**src/rtl/hci_mem_demux_static.sv**
```systemverilog
// Static 1-to-NB_CHAN demultiplexer for an hci_mem initiator port.
// Responses are steered back from the port that holds the outstanding transactions.
module hci_mem_demux_static #(
  parameter int NB_CHAN         = 2,
  parameter int DW              = 32,
  parameter int AW              = 32,
  parameter int BW              = 8,
  parameter int WW              = 32,
  parameter int IW              = 10,
  parameter int UW              = 1,
  parameter int MAX_OUTSTANDING = 4,
  localparam int SW             = $clog2(NB_CHAN),
  localparam int CW             = $clog2(MAX_OUTSTANDING + 1),
  localparam int BEW            = DW / BW
) (
  input  logic                         clk_i,
  input  logic                         rst_ni,
  input  logic                         clear_i,
  input  logic [SW-1:0]                sel_i,
  // initiator side
  input  logic                         in_req,
  output logic                         in_gnt,
  input  logic [AW-1:0]                in_add,
  input  logic                         in_wen,
  input  logic [DW-1:0]                in_data,
  input  logic [BEW-1:0]               in_be,
  input  logic [IW-1:0]                in_id,
  input  logic [UW-1:0]                in_user,
  output logic                         in_r_valid,
  output logic [DW-1:0]                in_r_data,
  output logic [IW-1:0]                in_r_id,
  output logic [UW-1:0]                in_r_user,
  // target side
  output logic [NB_CHAN-1:0]           out_req,
  input  logic [NB_CHAN-1:0]           out_gnt,
  output logic [NB_CHAN-1:0][AW-1:0]   out_add,
  output logic [NB_CHAN-1:0]           out_wen,
  output logic [NB_CHAN-1:0][DW-1:0]   out_data,
  output logic [NB_CHAN-1:0][BEW-1:0]  out_be,
  output logic [NB_CHAN-1:0][IW-1:0]   out_id,
  output logic [NB_CHAN-1:0][UW-1:0]   out_user,
  input  logic [NB_CHAN-1:0]           out_r_valid,
  input  logic [NB_CHAN-1:0][DW-1:0]   out_r_data,
  input  logic [NB_CHAN-1:0][IW-1:0]   out_r_id,
  input  logic [NB_CHAN-1:0][UW-1:0]   out_r_user,
  output logic                         busy_o,
  output logic                         err_o
);

  if (NB_CHAN < 2 || MAX_OUTSTANDING < 1 || WW < 1 || (DW % BW) != 0) begin : g_param_check
    $error("hci_mem_demux_static: illegal parameterisation");
  end

  logic [CW-1:0] cnt_reg, cnt_next;
  logic [SW-1:0] lock_sel_reg, lock_sel_next;
  logic          err_reg, err_next;

  logic          sel_gnt;
  logic          lock_r_valid;
  logic [DW-1:0] lock_r_data;
  logic [IW-1:0] lock_r_id;
  logic [UW-1:0] lock_r_user;
  logic          spurious;
  logic          rsp;
  logic          stall;
  logic          grant;

  // Select the grant of the requested port and the response of the locked port;
  // any response arriving elsewhere is spurious.
  always_comb begin
    sel_gnt      = 1'b0;
    lock_r_valid = 1'b0;
    lock_r_data  = '0;
    lock_r_id    = '0;
    lock_r_user  = '0;
    spurious     = 1'b0;
    for (int k = 0; k < NB_CHAN; k++) begin
      if (sel_i == SW'(k)) begin
        sel_gnt = out_gnt[k];
      end
      if (lock_sel_reg == SW'(k)) begin
        lock_r_valid = out_r_valid[k];
        lock_r_data  = out_r_data[k];
        lock_r_id    = out_r_id[k];
        lock_r_user  = out_r_user[k];
      end else if (out_r_valid[k]) begin
        spurious = 1'b1;
      end
    end
    if (lock_r_valid && cnt_reg == '0) begin
      spurious = 1'b1;
    end
  end

  assign rsp   = lock_r_valid && (cnt_reg != '0);
  assign stall = ((cnt_reg != '0) && (sel_i != lock_sel_reg)) ||
                 ((cnt_reg == CW'(MAX_OUTSTANDING)) && !rsp);
  assign in_gnt = sel_gnt && !stall;
  assign grant  = in_req && in_gnt;

  for (genvar gi = 0; gi < NB_CHAN; gi++) begin : g_port
    assign out_req[gi]  = in_req && !stall && (sel_i == SW'(gi));
    assign out_add[gi]  = in_add;
    assign out_wen[gi]  = in_wen;
    assign out_data[gi] = in_data;
    assign out_be[gi]   = in_be;
    assign out_id[gi]   = in_id;
    assign out_user[gi] = in_user;
  end

  assign in_r_valid = rsp;
  assign in_r_data  = lock_r_data;
  assign in_r_id    = lock_r_id;
  assign in_r_user  = lock_r_user;

  // clear_i overrides any grant/response bookkeeping in the same cycle.
  always_comb begin
    cnt_next      = cnt_reg;
    lock_sel_next = lock_sel_reg;
    err_next      = err_reg || spurious;
    if (grant) begin
      lock_sel_next = sel_i;
    end
    if (grant && !rsp) begin
      cnt_next = cnt_reg + CW'(1);
    end else if (rsp && !grant) begin
      cnt_next = cnt_reg - CW'(1);
    end
    if (clear_i) begin
      cnt_next      = '0;
      lock_sel_next = '0;
      err_next      = 1'b0;
    end
  end

  always_ff @(posedge clk_i or negedge rst_ni) begin
    if (!rst_ni) begin
      cnt_reg      <= '0;
      lock_sel_reg <= '0;
      err_reg      <= 1'b0;
    end else begin
      cnt_reg      <= cnt_next;
      lock_sel_reg <= lock_sel_next;
      err_reg      <= err_next;
    end
  end

  assign busy_o = (cnt_reg != '0);
  assign err_o  = err_reg;

endmodule

```
**config.mk**
```make
export PLATFORM = asap7
export DESIGN_NAME = hci_mem_demux_static
export DESIGN_NICKNAME = d
export VERILOG_FILES = /design/src/rtl/hci_mem_demux_static.sv
export SDC_FILE = /design/constraint.sdc
export NUM_CORES = 1
export LEC_CHECK = 0
export ABC_AREA = 1
export BUFFER_PORTS_ARGS = -buffer_cell BUFx4_ASAP7_75t_R
export CELL_PAD_IN_SITES_DETAIL_PLACEMENT = 0
export CELL_PAD_IN_SITES_GLOBAL_PLACEMENT = 1
export CORE_AREA = 1 1 14.7 14.9
export CORNER = BC
export DETAILED_ROUTE_END_ITERATION = 6
export DIE_AREA = 0 0 15.7 15.9
export HOLD_SLACK_MARGIN = 5.0
export PLACE_DENSITY = 0.87
export SLEW_MARGIN = 30
export SYNTH_ARGS = -nofsm -noshare
export SYNTH_HDL_FRONTEND = slang
export SYNTH_SLANG_ARGS = --single-unit
```
**constraint.sdc**
```tcl
# times in ps, capacitances in fF
create_clock -name clk_i -period 181 [get_ports clk_i]
set_input_delay 27.15 -clock clk_i [delete_from_list [all_inputs] [get_ports clk_i]]
set_output_delay 27.15 -clock clk_i [all_outputs]
set_load 2 [all_outputs]
```
==> summary.md, run 1 <==
| Metric | Value |
|---|---|
| DR DRC count | `0` |
| Type of the tightest min-delay check | `input port to flop` |
| Crit Path Category | `flop to output pin` |
| Sw Ratio | `38.5%` |
| Crit share post-route | `117%` |
| CTS buffer count | `3` |
| Drt wl/cell | `2.04 microns` |
| Slew headroom | `82.6%` |
| Clock sink count | `5` |
| Pre-CTS setup slack | `-10.9 ps` |
| Pre-antenna DRT Iters | `2` |
| Post-DRT Antenna Nets | `0` |
| Sequential-to-total area share from yosys stat | `6.87%` |
| Final Max Slew Viols | `0` |
| Global Route Usage Sum | `3.79%` |
| Chip width | `15.7 microns` |
| Port bufs | `143` |
| Vias/cell | `5.49` |
| Post-synthesis xor/xnor area fraction | `0.582%` |
| Dpl cells | `410` |
| Syn Area/Cell | `0.0867 sq um` |
| Fillers | `821` |
| Synth cell types | `28` |
| Post-Route WL | `859 microns` |
| Largest family of logic cells by synthesized area | `buffers and inverters` |
| Fraction of layout cells with a size suffix above 1 | `73.0%` |
| Area leader, netlist | `BUFx2` |
| CP endpoint kind | `output pin` |
| Mapped Cells | `318` |
| Post-synth top area share | `44.4%` |
| Worst skew pair latency | `33 ps` |
| Combinational power share | `83.5%` |
| Dominant cells by area after synthesis | `BUFx2 (44%), AND2x2 (14%), AO21x1 (14%)` |
| Peak supply drop | `3.65 mV` |
| Setup TNS | `-1124 ps` |
| Adder-cell share of the synthesized area | `0%` |
| Synth-to-Final Area Change | `40.1%` |
| Die Ht | `15.9 microns` |
| Arr. time, crit path | `185 ps` |
| Clk_skew | `0.559 ps` |
| Outcome | `finished, violations left` |
| Top-Level Pins | `384` |
| Final worst setup slack | `-31.1 ps` |
| Root Buffer | `BUFx4` |
| Vias | `2310` |
| Final hold vios | `0` |
| Num rows | `51` |
| Final min period | `212 ps` |
| Iteration-0 DRC Markers | `28` |
| Slew @ Worst Pin | `55.8 ps` |
| Compound-cell area share of the yosys netlist | `20.5%` |
| Simple-Gate Fraction of Synth Area | `24.1%` |
| Syn. warnings | `1` |
| Hpwl dp | `704 microns` |
| Vias in the first global route | `2319` |
| Util after Layout | `20.5%` |
| Starting Density | `14.7%` |
| Worst-path clk slew | `8 ps` |
| Placer Congestion | `0.496` |
| CP required | `154 ps` |
| Final setup vio count | `50` |
| Die area | `250 sq um` |
| Maximum clock frequency | `4710 MHz` |
| CTS max path bufs | `2` |
| First-pass GRT wire length | `1.19 mm` |
| Sequential Power Share | `8.3%` |
| Psw | `299 uW` |
| Pwr Density | `20100 nW/um^2` |
| Largest net degree at the start of global routing | `45` |
| Final Non-Filler Cells | `421` |
| Core Area | `188 sq um` |
| #FFs+latches synth | `5` |
| # diodes | `0` |
| H-tree lvl count | `1` |
| Failing checks | `negative setup slack` |
| Clock share of power | `8.2%` |
| Netlist Area Pre-Place | `27.6 sq um` |
| Internal power | `478 uW` |
| GRT overflow | `0` |
| Leak | `28.9 nW` |
| Crit start category | `flop` |
| CP Max Fanout | `26` |
| CTS tree | `built` |
| RSZ-0062 raised after global routing | `true` |
| Largest register FFs | `3` |
| Max-Cap Viols | `0` |
| Fin Hold WS | `15.7 ps` |
| Final nets | `495` |
[logic make-up (layout without fill, tap and decap cells)]
| group | after synthesis | after routing |
|---|---|---|
| other | 1 | 5 |
| buffers and inverters | 184 | 181 |
| AOI/OAI and AO/OA | 59 | 59 |
| DFF | 5 | 5 |
| and+or+nand+nor | 68 | 68 |
| xor gates and xnor gates | 1 | 1 |
[worst max-delay path, cell delays in order, from the launching register on]
cell and delay, ps:
DFFASRHQNx1 41, BUFx6f 21, BUFx12f 17, AND2x4 23, AO21x1 17, BUFx4f 14
[area by class of cell]
type,instances,area (sq um),share of cell area (%)
Clock buffer,4,0.379,0.982
Inverter,15,0.889,2.30
Multi-Input combinational cell,128,14.7,38.1
Sequential cell,5,1.90,4.91
Tap cell,102,2.97,7.70
Tie cell,5,0.219,0.566
Timing Repair Buffer,162,17.5,45.4
[synthesized netlist by cell type]
cell type,n
AO21x2,1
AOI21x1,4
NAND3x1,1
NAND3x2,1
OR2x2,2
NOR3x1,1
AND2x4,1
XNOR2x2,1
AND3x1,2
OA211x2,1
INVx2,1
AO21x1,43
BUFx2,168
NAND2x1,4
NOR2x2,3
BUFx3,1
TIEHIx1,1
AND2x2,45
INVx1,11
NAND2x2,2
AO22x1,1
NOR2x1,6
OA21x2,1
INVx6,2
OAI21x1,7
INVx3,1
DFFASRHQNx1,5
OAI22x1,1
[placed cells by master (no fill, tap or decap), types with 3 or more instances in the layout]
master / netlist / final
OAI21x1: 7 / 7
NOR2x2: 3 / 5
BUFx4f: 0 / 37
AND2x4: 1 / 36
INVx1: 11 / 10
BUFx6f: 0 / 5
TIEHIx1: 1 / 5
AND2x2: 45 / 10
BUFx3: 1 / 10
NOR2x1: 6 / 4
BUFx4: 0 / 107
AO21x1: 43 / 43
BUFx12f: 0 / 3
NAND2x2: 2 / 4
AOI21x1: 4 / 4
BUFx2: 168 / 4
DFFASRHQNx1: 5 / 5
[metrics by stage]
step                area [sq um]  power, mW
floorplan                   27.8      0.492
global placement            34.2      0.621
detailed placement          34.2      0.622
CTS                         36.8      0.750
global route                38.6      0.807
finish                      38.6      0.777
[final timing paths]
| kind | start | end | slack (ps) | cells past startpoint |
|---|---|---|---|---|
| setup / recovery | lock_sel_reg | in_r_data[26] | -31 | 5 |
| hold / removal | clear_i | err_o | 16 | 3 |
| setup reg to reg | lock_sel_reg | cnt_reg[2] | -18 | 10 |
| hold reg to reg | err_o | err_o | 53 | 2 |
| max in group asynchronous | rst_ni | cnt_reg[0] | 154 | 3 |
| min in group asynchronous | rst_ni | err_o | 17 | 3 |
[routing by layer]
metal,wire (microns),part of all wire [%],GRT usage (%),vias up
M7,0,0,0,-
M6,68,7.9,3.18,0
M5,163,19,3.32,113
M4,112,13,1.55,219
M3,282,33,5.63,186
M2,233,27,6.76,961
M1,-,-,-,831
[power groups by stage]
stage	clock network, mW	registers, mW	logic, mW
2_1_floorplan	0	0.0697	0.423
3_3_place_gp	0	0.0645	0.557
3_5_place_dp	0	0.0649	0.557
4_1_cts	0.0645	0.0643	0.622
5_1_grt	0.0663	0.0648	0.676
6_report	0.0637	0.0642	0.649
[what timing repair did]
action | in CTS | in global routing
hold buffers | 3 | 0
cloned | 0 | 0
setup buffers | 3 | 2
pin swaps | 20 | 23
gates resized for setup | 48 | 48
endpoints found under the setup margin | 51 | 52
hold endpoints to repair | 6 | 0
Power figures use the tool's default switching activity.
==> run 2, diff against run 1 <==
Settings changed: ABC_AREA 1 to unset, CORE_AREA 1 1 14.7 14.9 to 1 1 14.5 14.7, DIE_AREA 0 0 15.7 15.9 to 0 0 15.5 15.7, GPL_TIMING_DRIVEN set to 0, PLACE_DENSITY 0.87 to 0.88.
==> run 2 against run 1 <==
Against the previous run: the run still ends with negative setup slack unresolved; hold slack better by 1.5 ps; sequential share of layout area decreased by 1.9 points; clock power shrank 1%.
==> summary.md, run 2 <==
| Metric | Value |
|---|---|
| Outcome | `finished, violations left (unchanged)` |
| Failing checks | `negative setup slack (unchanged)` |
| Post-route cell area | `62.9 sq um (was 38.6 sq um)` |
| Max-Cap Viols | `0 (unchanged)` |
| Sequential-to-total area share from yosys stat | `7.09% (was 6.87%)` |
| Synth cell types | `25 (was 28)` |
| Hpwl dp | `1.28 mm (was 704 microns)` |
| Post-DRT Antenna Nets | `0 (unchanged)` |
| Util after Layout | `34.6% (was 20.5%)` |
| Post-Route WL | `1.37 mm (was 859 microns)` |
| Flop-to-flop setup slack | `-17 ps (was -18 ps)` |
| Crit share post-route | `115% (was 117%)` |
| Syn. warnings | `1 (unchanged)` |
| Starting Density | `14.7% (about the same)` |
| Syn Area/Cell | `0.0865 sq um (was 0.0867 sq um)` |
| Peak supply drop | `3.86 mV (was 3.65 mV)` |
| Worst path max stage delay | `44 ps (was 41 ps)` |
| Slew @ Worst Pin | `33.4 ps (was 55.8 ps)` |
| Commonest non-fill, non-tap cell in the layout | `BUFx4 (unchanged)` |
| Drt wl/cell | `1.87 microns (was 2.04 microns)` |
| Mapped Cells | `309 (was 318)` |
| Chip width | `15.5 microns (was 15.7 microns)` |
| Final setup vio count | `49 (was 50)` |
| Worst-path clk slew | `8 ps (about the same)` |
| Top delay family on crit path | `flip-flops (was buffers and inverters)` |
| Worst skew pair latency | `33 ps (about the same)` |
| Final worst setup slack | `-27.2 ps (was -31.1 ps)` |
| Synth async-reset ratio | `100% (unchanged)` |
| Post-DP Area | `60.7 sq um (was 34.2 sq um)` |
| Port bufs | `303 (was 143)` |
| Vias in the first global route | `3684 (was 2319)` |
| Vias/cell | `5.11 (was 5.49)` |
| CTS buffer count | `3 (unchanged)` |
| Iteration-0 DRC Markers | `45 (was 28)` |
| #FFs+latches synth | `5 (unchanged)` |
| CP bufs+invs | `2 (was 3)` |
| CP endpoint kind | `output pin (unchanged)` |
| Area leader, netlist | `BUFx2 (unchanged)` |
| Dpl cells | `716 (was 410)` |
| Arr. time, crit path | `181 ps (was 185 ps)` |
| Placer Congestion | `0.563 (was 0.496)` |
| CP cell instances | `BUFx12 > XNOR2x2 > OAI21x1 > AND3x1 > BUFx4f (was BUFx6f > BUFx12f > AND2x4 > AO21x1 > BUFx4f)` |
| Vias | `3744 (was 2310)` |
| Synth Flop Type | `DFFASRHQNx1 (unchanged)` |
| Crit start category | `flop (unchanged)` |
| Slew headroom | `89.5% (was 82.6%)` |
| CTS max path bufs | `2 (unchanged)` |
| CP required | `154 ps (about the same)` |
| Pwr Density | `12400 nW/um^2 (was 20100 nW/um^2)` |
| Netlist Area Pre-Place | `26.7 sq um (was 27.6 sq um)` |
| Die Ht | `15.7 microns (was 15.9 microns)` |
| Type of the tightest min-delay check | `input port to async pin (was input port to flop)` |
| R2R Path Start | `lock_sel_reg (unchanged)` |
| Fillers | `866 (was 821)` |
| Final nets | `808 (was 495)` |
| Largest net degree at the start of global routing | `11 (was 45)` |
| H-tree lvl count | `1 (unchanged)` |
| Clk_skew | `0.557 ps (was 0.559 ps)` |
| Largest register FFs | `3 (unchanged)` |
| Root Buffer | `BUFx4 (unchanged)` |
| Most frequent cells in the layout | `BUFx4 (301), BUFx2 (165), AND2x2 (49) (was BUFx4 (107), AO21x1 (43), BUFx4f (37))` |
| Most numerous cell in the Yosys netlist | `BUFx2 (unchanged)` |
| RSZ-0062 raised after global routing | `true (unchanged)` |
| Num rows | `50 (was 51)` |
| Clock sink count | `5 (unchanged)` |
| Fraction of layout cells with a size suffix above 1 | `87.8% (was 73.0%)` |
| Leak | `44.2 nW (was 28.9 nW)` |
| Crit Path Category | `flop to output pin (unchanged)` |
| Post-synth top cells | `BUFx2 (168), AND2x2 (51), AO21x1 (46) (was BUFx2 (168), AND2x2 (45), AO21x1 (43))` |
| Maximum clock frequency | `4800 MHz (was 4710 MHz)` |
| Final min period | `208 ps (was 212 ps)` |
| DR DRC count | `0 (unchanged)` |
| Post-synth top area share | `45.8% (was 44.4%)` |
| Final Max Slew Viols | `0 (unchanged)` |
| CTS tree | `built (unchanged)` |
| Core Area | `182 sq um (was 188 sq um)` |
| FF-to-FF End | `cnt_reg[2] (unchanged)` |
| Synth-to-Final Area Change | `135% (was 40.1%)` |
| Final hold vios | `0 (unchanged)` |
| Final Non-Filler Cells | `732 (was 421)` |
| # diodes | `0 (unchanged)` |
| CP Max Fanout | `9 (was 26)` |
| Pre-antenna DRT Iters | `3 (was 2)` |
| GRT overflow | `0 (unchanged)` |
| Worst Reg-to-Reg Cells | `8 (was 10)` |
| Dominant cells by area after synthesis | `BUFx2 (46%), AND2x2 (17%), AO21x1 (15%) (was BUFx2 (44%), AND2x2 (14%), AO21x1 (14%))` |
| Top-Level Pins | `384 (unchanged)` |
| Global Route Usage Sum | `6.27% (was 3.79%)` |
| Die area | `243 sq um (was 250 sq um)` |
| First-pass GRT wire length | `1.96 mm (was 1.19 mm)` |
| Slowest stage cell, crit path | `DFFASRHQNx1 (unchanged)` |
-- run 2: tightest hold or removal path, cell delays in order --
cell and delay (ps):
BUFx2 10, BUFx4 16, BUFx2 17
-- run 2: layer usage --
layer  GRT usage [%]  wire, microns
M5              3.53            168
M6                 0              0
M4              5.84            291
M2              10.4            386
M7                 0              0
M3              11.4            522
-- run 2: final cells by class --
type / count / area [sq um] / share of cell area (%)
Tie cell: 5 / 0.219 / 0.348
Clock buffer: 4 / 0.379 / 0.603
Multi-Input combinational cell: 127 / 12.2 / 19.4
Buffer: 169 / 12.7 / 20.1
Sequential cell: 5 / 1.90 / 3.01
Inverter: 7 / 0.365 / 0.580
Tap cell: 100 / 2.92 / 4.64
Timing Repair Buffer: 315 / 32.3 / 51.3
-- run 2: per-stage QoR --
stage	power, mW	hold slack (ps)	setup TNS [ps]	setup slack [ps]
floorplan	0.370	10.2	-22.9	-14.2
global placement	0.681	28.8	-69.8	-20.1
detailed placement	0.682	28.6	-65.0	-20.1
CTS	0.776	17.3	-1049	-29.0
global route	0.806	17.3	-1370	-34.1
finish	0.779	17.2	-1021	-27.2
-- run 2: cell families (layout without fill, tap and decap cells) --
kind of cell	after synthesis	count (layout)	share of synthesized area, %
buf+inv	176	495	48.0
simple gates	68	68	23.7
compound gates	57	57	19.9
flops	5	5	7.09
xor+xnor	2	2	1.20
other cells	1	5	0.164
-- run 2: repair_timing --
action                     CTS  global route
hold endpoints to repair     5             0
cloned                       1             0
pin swaps                    5             4
setup endpoints to repair   50            50
gates resized for setup     24             4
hold buffers                 2             0
setup buffers                6             4
-- run 2: how the worst max path moves through the flow --
stage / start / end / slack (ps) / cells past startpoint
final: lock_sel_reg / out_req[1] / -27 / 5
after floorplan: cnt_reg[0] / cnt_reg[2] / -14 / 6
after CTS: lock_sel_reg / out_req[1] / -29 / 5
after global placement: cnt_reg[0] / cnt_reg[2] / -20 / 6
after detailed placement: cnt_reg[0] / cnt_reg[2] / -20 / 6
after global routing: lock_sel_reg / out_req[1] / -34 / 5
-- run 2: where the power goes --
group / total (mW) / internal (mW) / switching, mW
registers: 0.0421 / 0.0378 / 0.00426
clock network: 0.0629 / 0.0463 / 0.0166
logic: 0.674 / 0.439 / 0.235
total: 0.779 / 0.523 / 0.256
==> run 3, diff against run 2 <==
Clock period 181 ps to 178 ps, I/O delays scaled along.
==> run 3 against run 2 <==
Against the previous run: highest routed layer unchanged; largest cell class unchanged; first-iteration DRC count decreased by 8.9%; largest power group unchanged; sequential cell count is the same; final cell count unchanged; the run still ends with negative setup slack unresolved.
==> summary.md, run 3 (synthesis gave the netlist of run 2 again) <==
| Metric | Value |
|---|---|
| Outcome | `finished, violations left (unchanged)` |
| Failing checks | `negative setup slack (unchanged)` |
| Leak | `44.2 nW (about the same)` |
| Most frequent cells in the layout | `BUFx4 (301), BUFx2 (165), AND2x2 (49) (unchanged)` |
| Global Route Usage Sum | `6.26% (was 6.27%)` |
| CTS max path bufs | `2 (unchanged)` |
| Fraction of layout cells with a size suffix above 1 | `87.8% (unchanged)` |
| DR DRC count | `0 (unchanged)` |
| CP endpoint kind | `output pin (unchanged)` |
| Pre-antenna DRT Iters | `3 (unchanged)` |
| # diodes | `0 (unchanged)` |
| Die area | `243 sq um (unchanged)` |
| Root Buffer | `BUFx4 (unchanged)` |
| Clk_skew | `0.550 ps (was 0.557 ps)` |
| Drt wl/cell | `1.87 microns (about the same)` |
| Iteration-0 DRC Markers | `41 (was 45)` |
| Vias in the first global route | `3681 (was 3684)` |
| Final setup vio count | `50 (was 49)` |
| Final min period | `208 ps` |
| Register area | `1.90 sq um (unchanged)` |
| H-tree lvl count | `1 (unchanged)` |
| Worst skew pair latency | `33 ps (about the same)` |
| Final nets | `808 (unchanged)` |
| Util after Layout | `34.6% (unchanged)` |
| Pwr Density | `12600 nW/um^2 (was 12400 nW/um^2)` |
| Arr. time, crit path | `181 ps (about the same)` |
| RSZ-0062 raised after global routing | `true (unchanged)` |
| Max-Cap Viols | `0 (unchanged)` |
| CP required | `151 ps (was 154 ps)` |
| Worst Reg-to-Reg Cells | `9 (was 8)` |
| Maximum clock frequency | `4810 MHz` |
| CTS buffer count | `3 (unchanged)` |
| Footprint of the multi-input gates | `12.2 sq um (unchanged)` |
| Final hold vios | `0 (unchanged)` |
| Dpl cells | `716 (unchanged)` |
| Largest register FFs | `3 (unchanged)` |
| Post-DRT Antenna Nets | `0 (unchanged)` |
| Fillers | `866 (unchanged)` |
| Slew @ Worst Pin | `33.4 ps (about the same)` |
| Slew headroom | `89.6% (was 89.5%)` |
| Final Non-Filler Cells | `732 (unchanged)` |
| Post-Route WL | `1.37 mm (about the same)` |
| CP Max Fanout | `9 (unchanged)` |
| Worst-path clk slew | `8 ps (about the same)` |
| Num rows | `50 (unchanged)` |
| Crit start category | `flop (unchanged)` |
| Port bufs | `303 (unchanged)` |
| First-pass GRT wire length | `1.95 mm (was 1.96 mm)` |
| Hpwl dp | `1.28 mm (unchanged)` |
| Synth-to-Final Area Change | `135% (unchanged)` |
| Clock sink count | `5 (unchanged)` |
| Final Max Slew Viols | `0 (unchanged)` |
| Peak supply drop | `3.93 mV (was 3.86 mV)` |
| Starting Density | `14.7% (unchanged)` |
| Vias | `3751 (was 3744)` |
| Chip width | `15.5 microns (unchanged)` |
| CTS tree | `built (unchanged)` |
| Top-Level Pins | `384 (unchanged)` |
| Final worst setup slack | `-29.8 ps (was -27.2 ps)` |
| Crit Path Category | `flop to output pin (unchanged)` |
| Core Area | `182 sq um (unchanged)` |
| Die Ht | `15.7 microns (unchanged)` |
| GRT overflow | `0 (unchanged)` |
| Type of the tightest min-delay check | `input port to async pin (unchanged)` |
| Crit share post-route | `117%` |
| Placer Congestion | `0.563 (unchanged)` |
| Largest net degree at the start of global routing | `11 (unchanged)` |
| Commonest non-fill, non-tap cell in the layout | `BUFx4 (unchanged)` |
| Vias/cell | `5.12 (was 5.11)` |
-- run 3: final cells by class --
| cell class | count | share of cell area, % |
|---|---|---|
| Buffer | 169 | 20.1 |
| Clock buffer | 4 | 0.603 |
| Inverter | 7 | 0.580 |
| Multi-Input combinational cell | 127 | 19.4 |
| Sequential cell | 5 | 3.01 |
| Tap cell | 100 | 4.64 |
| Tie cell | 5 | 0.348 |
| Timing Repair Buffer | 315 | 51.3 |
-- run 3: final timing paths --
kind                         startpoint    endpoint  slack [ps]
max                        lock_sel_reg  out_req[1]         -30
min in group clk_i              clear_i  cnt_reg[2]          19
max in group asynchronous        rst_ni  cnt_reg[1]         151
min                              rst_ni       err_o          17
min reg2reg                       err_o       err_o          50
max reg2reg                lock_sel_reg  cnt_reg[0]         -18
-- run 3: power breakdown --
group	internal [mW]	switching (mW)
registers	0.0384	0.00434
logic	0.446	0.239
clock network	0.0470	0.0169
-- run 3: per-layer routing --
| layer | vias up | global-route usage (%) | routed length (microns) |
|---|---|---|---|
| M7 | - | 0 | 0 |
| M6 | 0 | 0 | 0 |
| M5 | 0 | 3.53 | 168 |
| M4 | 186 | 5.84 | 290 |
| M3 | 436 | 11.4 | 522 |
| M2 | 1665 | 10.4 | 386 |
| M1 | 1464 | - | - |
-- run 3: timing repair --
action                                  in CTS  in global routing
pin swaps                                    4                  6
setup buffers                                6                  4
endpoints found under the setup margin      50                 50
gates resized for setup                     23                  5
gates cloned                                 1                  0
hold endpoints to repair                     5                  0
hold buffers                                 2                  0
-- run 3: worst max-delay path, stage by stage, from the launching register on --
cell and delay [ps]:
DFFASRHQNx1 44, BUFx12 23, XNOR2x2 27, OAI21x1 17, AND3x1 21, BUFx4f 14
-- run 3: per-stage QoR --
step	power (mW)	hold slack (ps)	setup slack [ps]	TNS [ps]	cell area, sq um
3_3_place_gp	0.692	28.3	-23.1	-134	60.7
6_report	0.792	16.8	-29.8	-1145	62.9
5_1_grt	0.820	16.9	-36.7	-1497	62.9
2_1_floorplan	0.376	9.80	-17.2	-31.9	26.9
4_1_cts	0.788	16.8	-31.5	-1181	62.4
3_5_place_dp	0.693	28.1	-23.1	-119	60.7
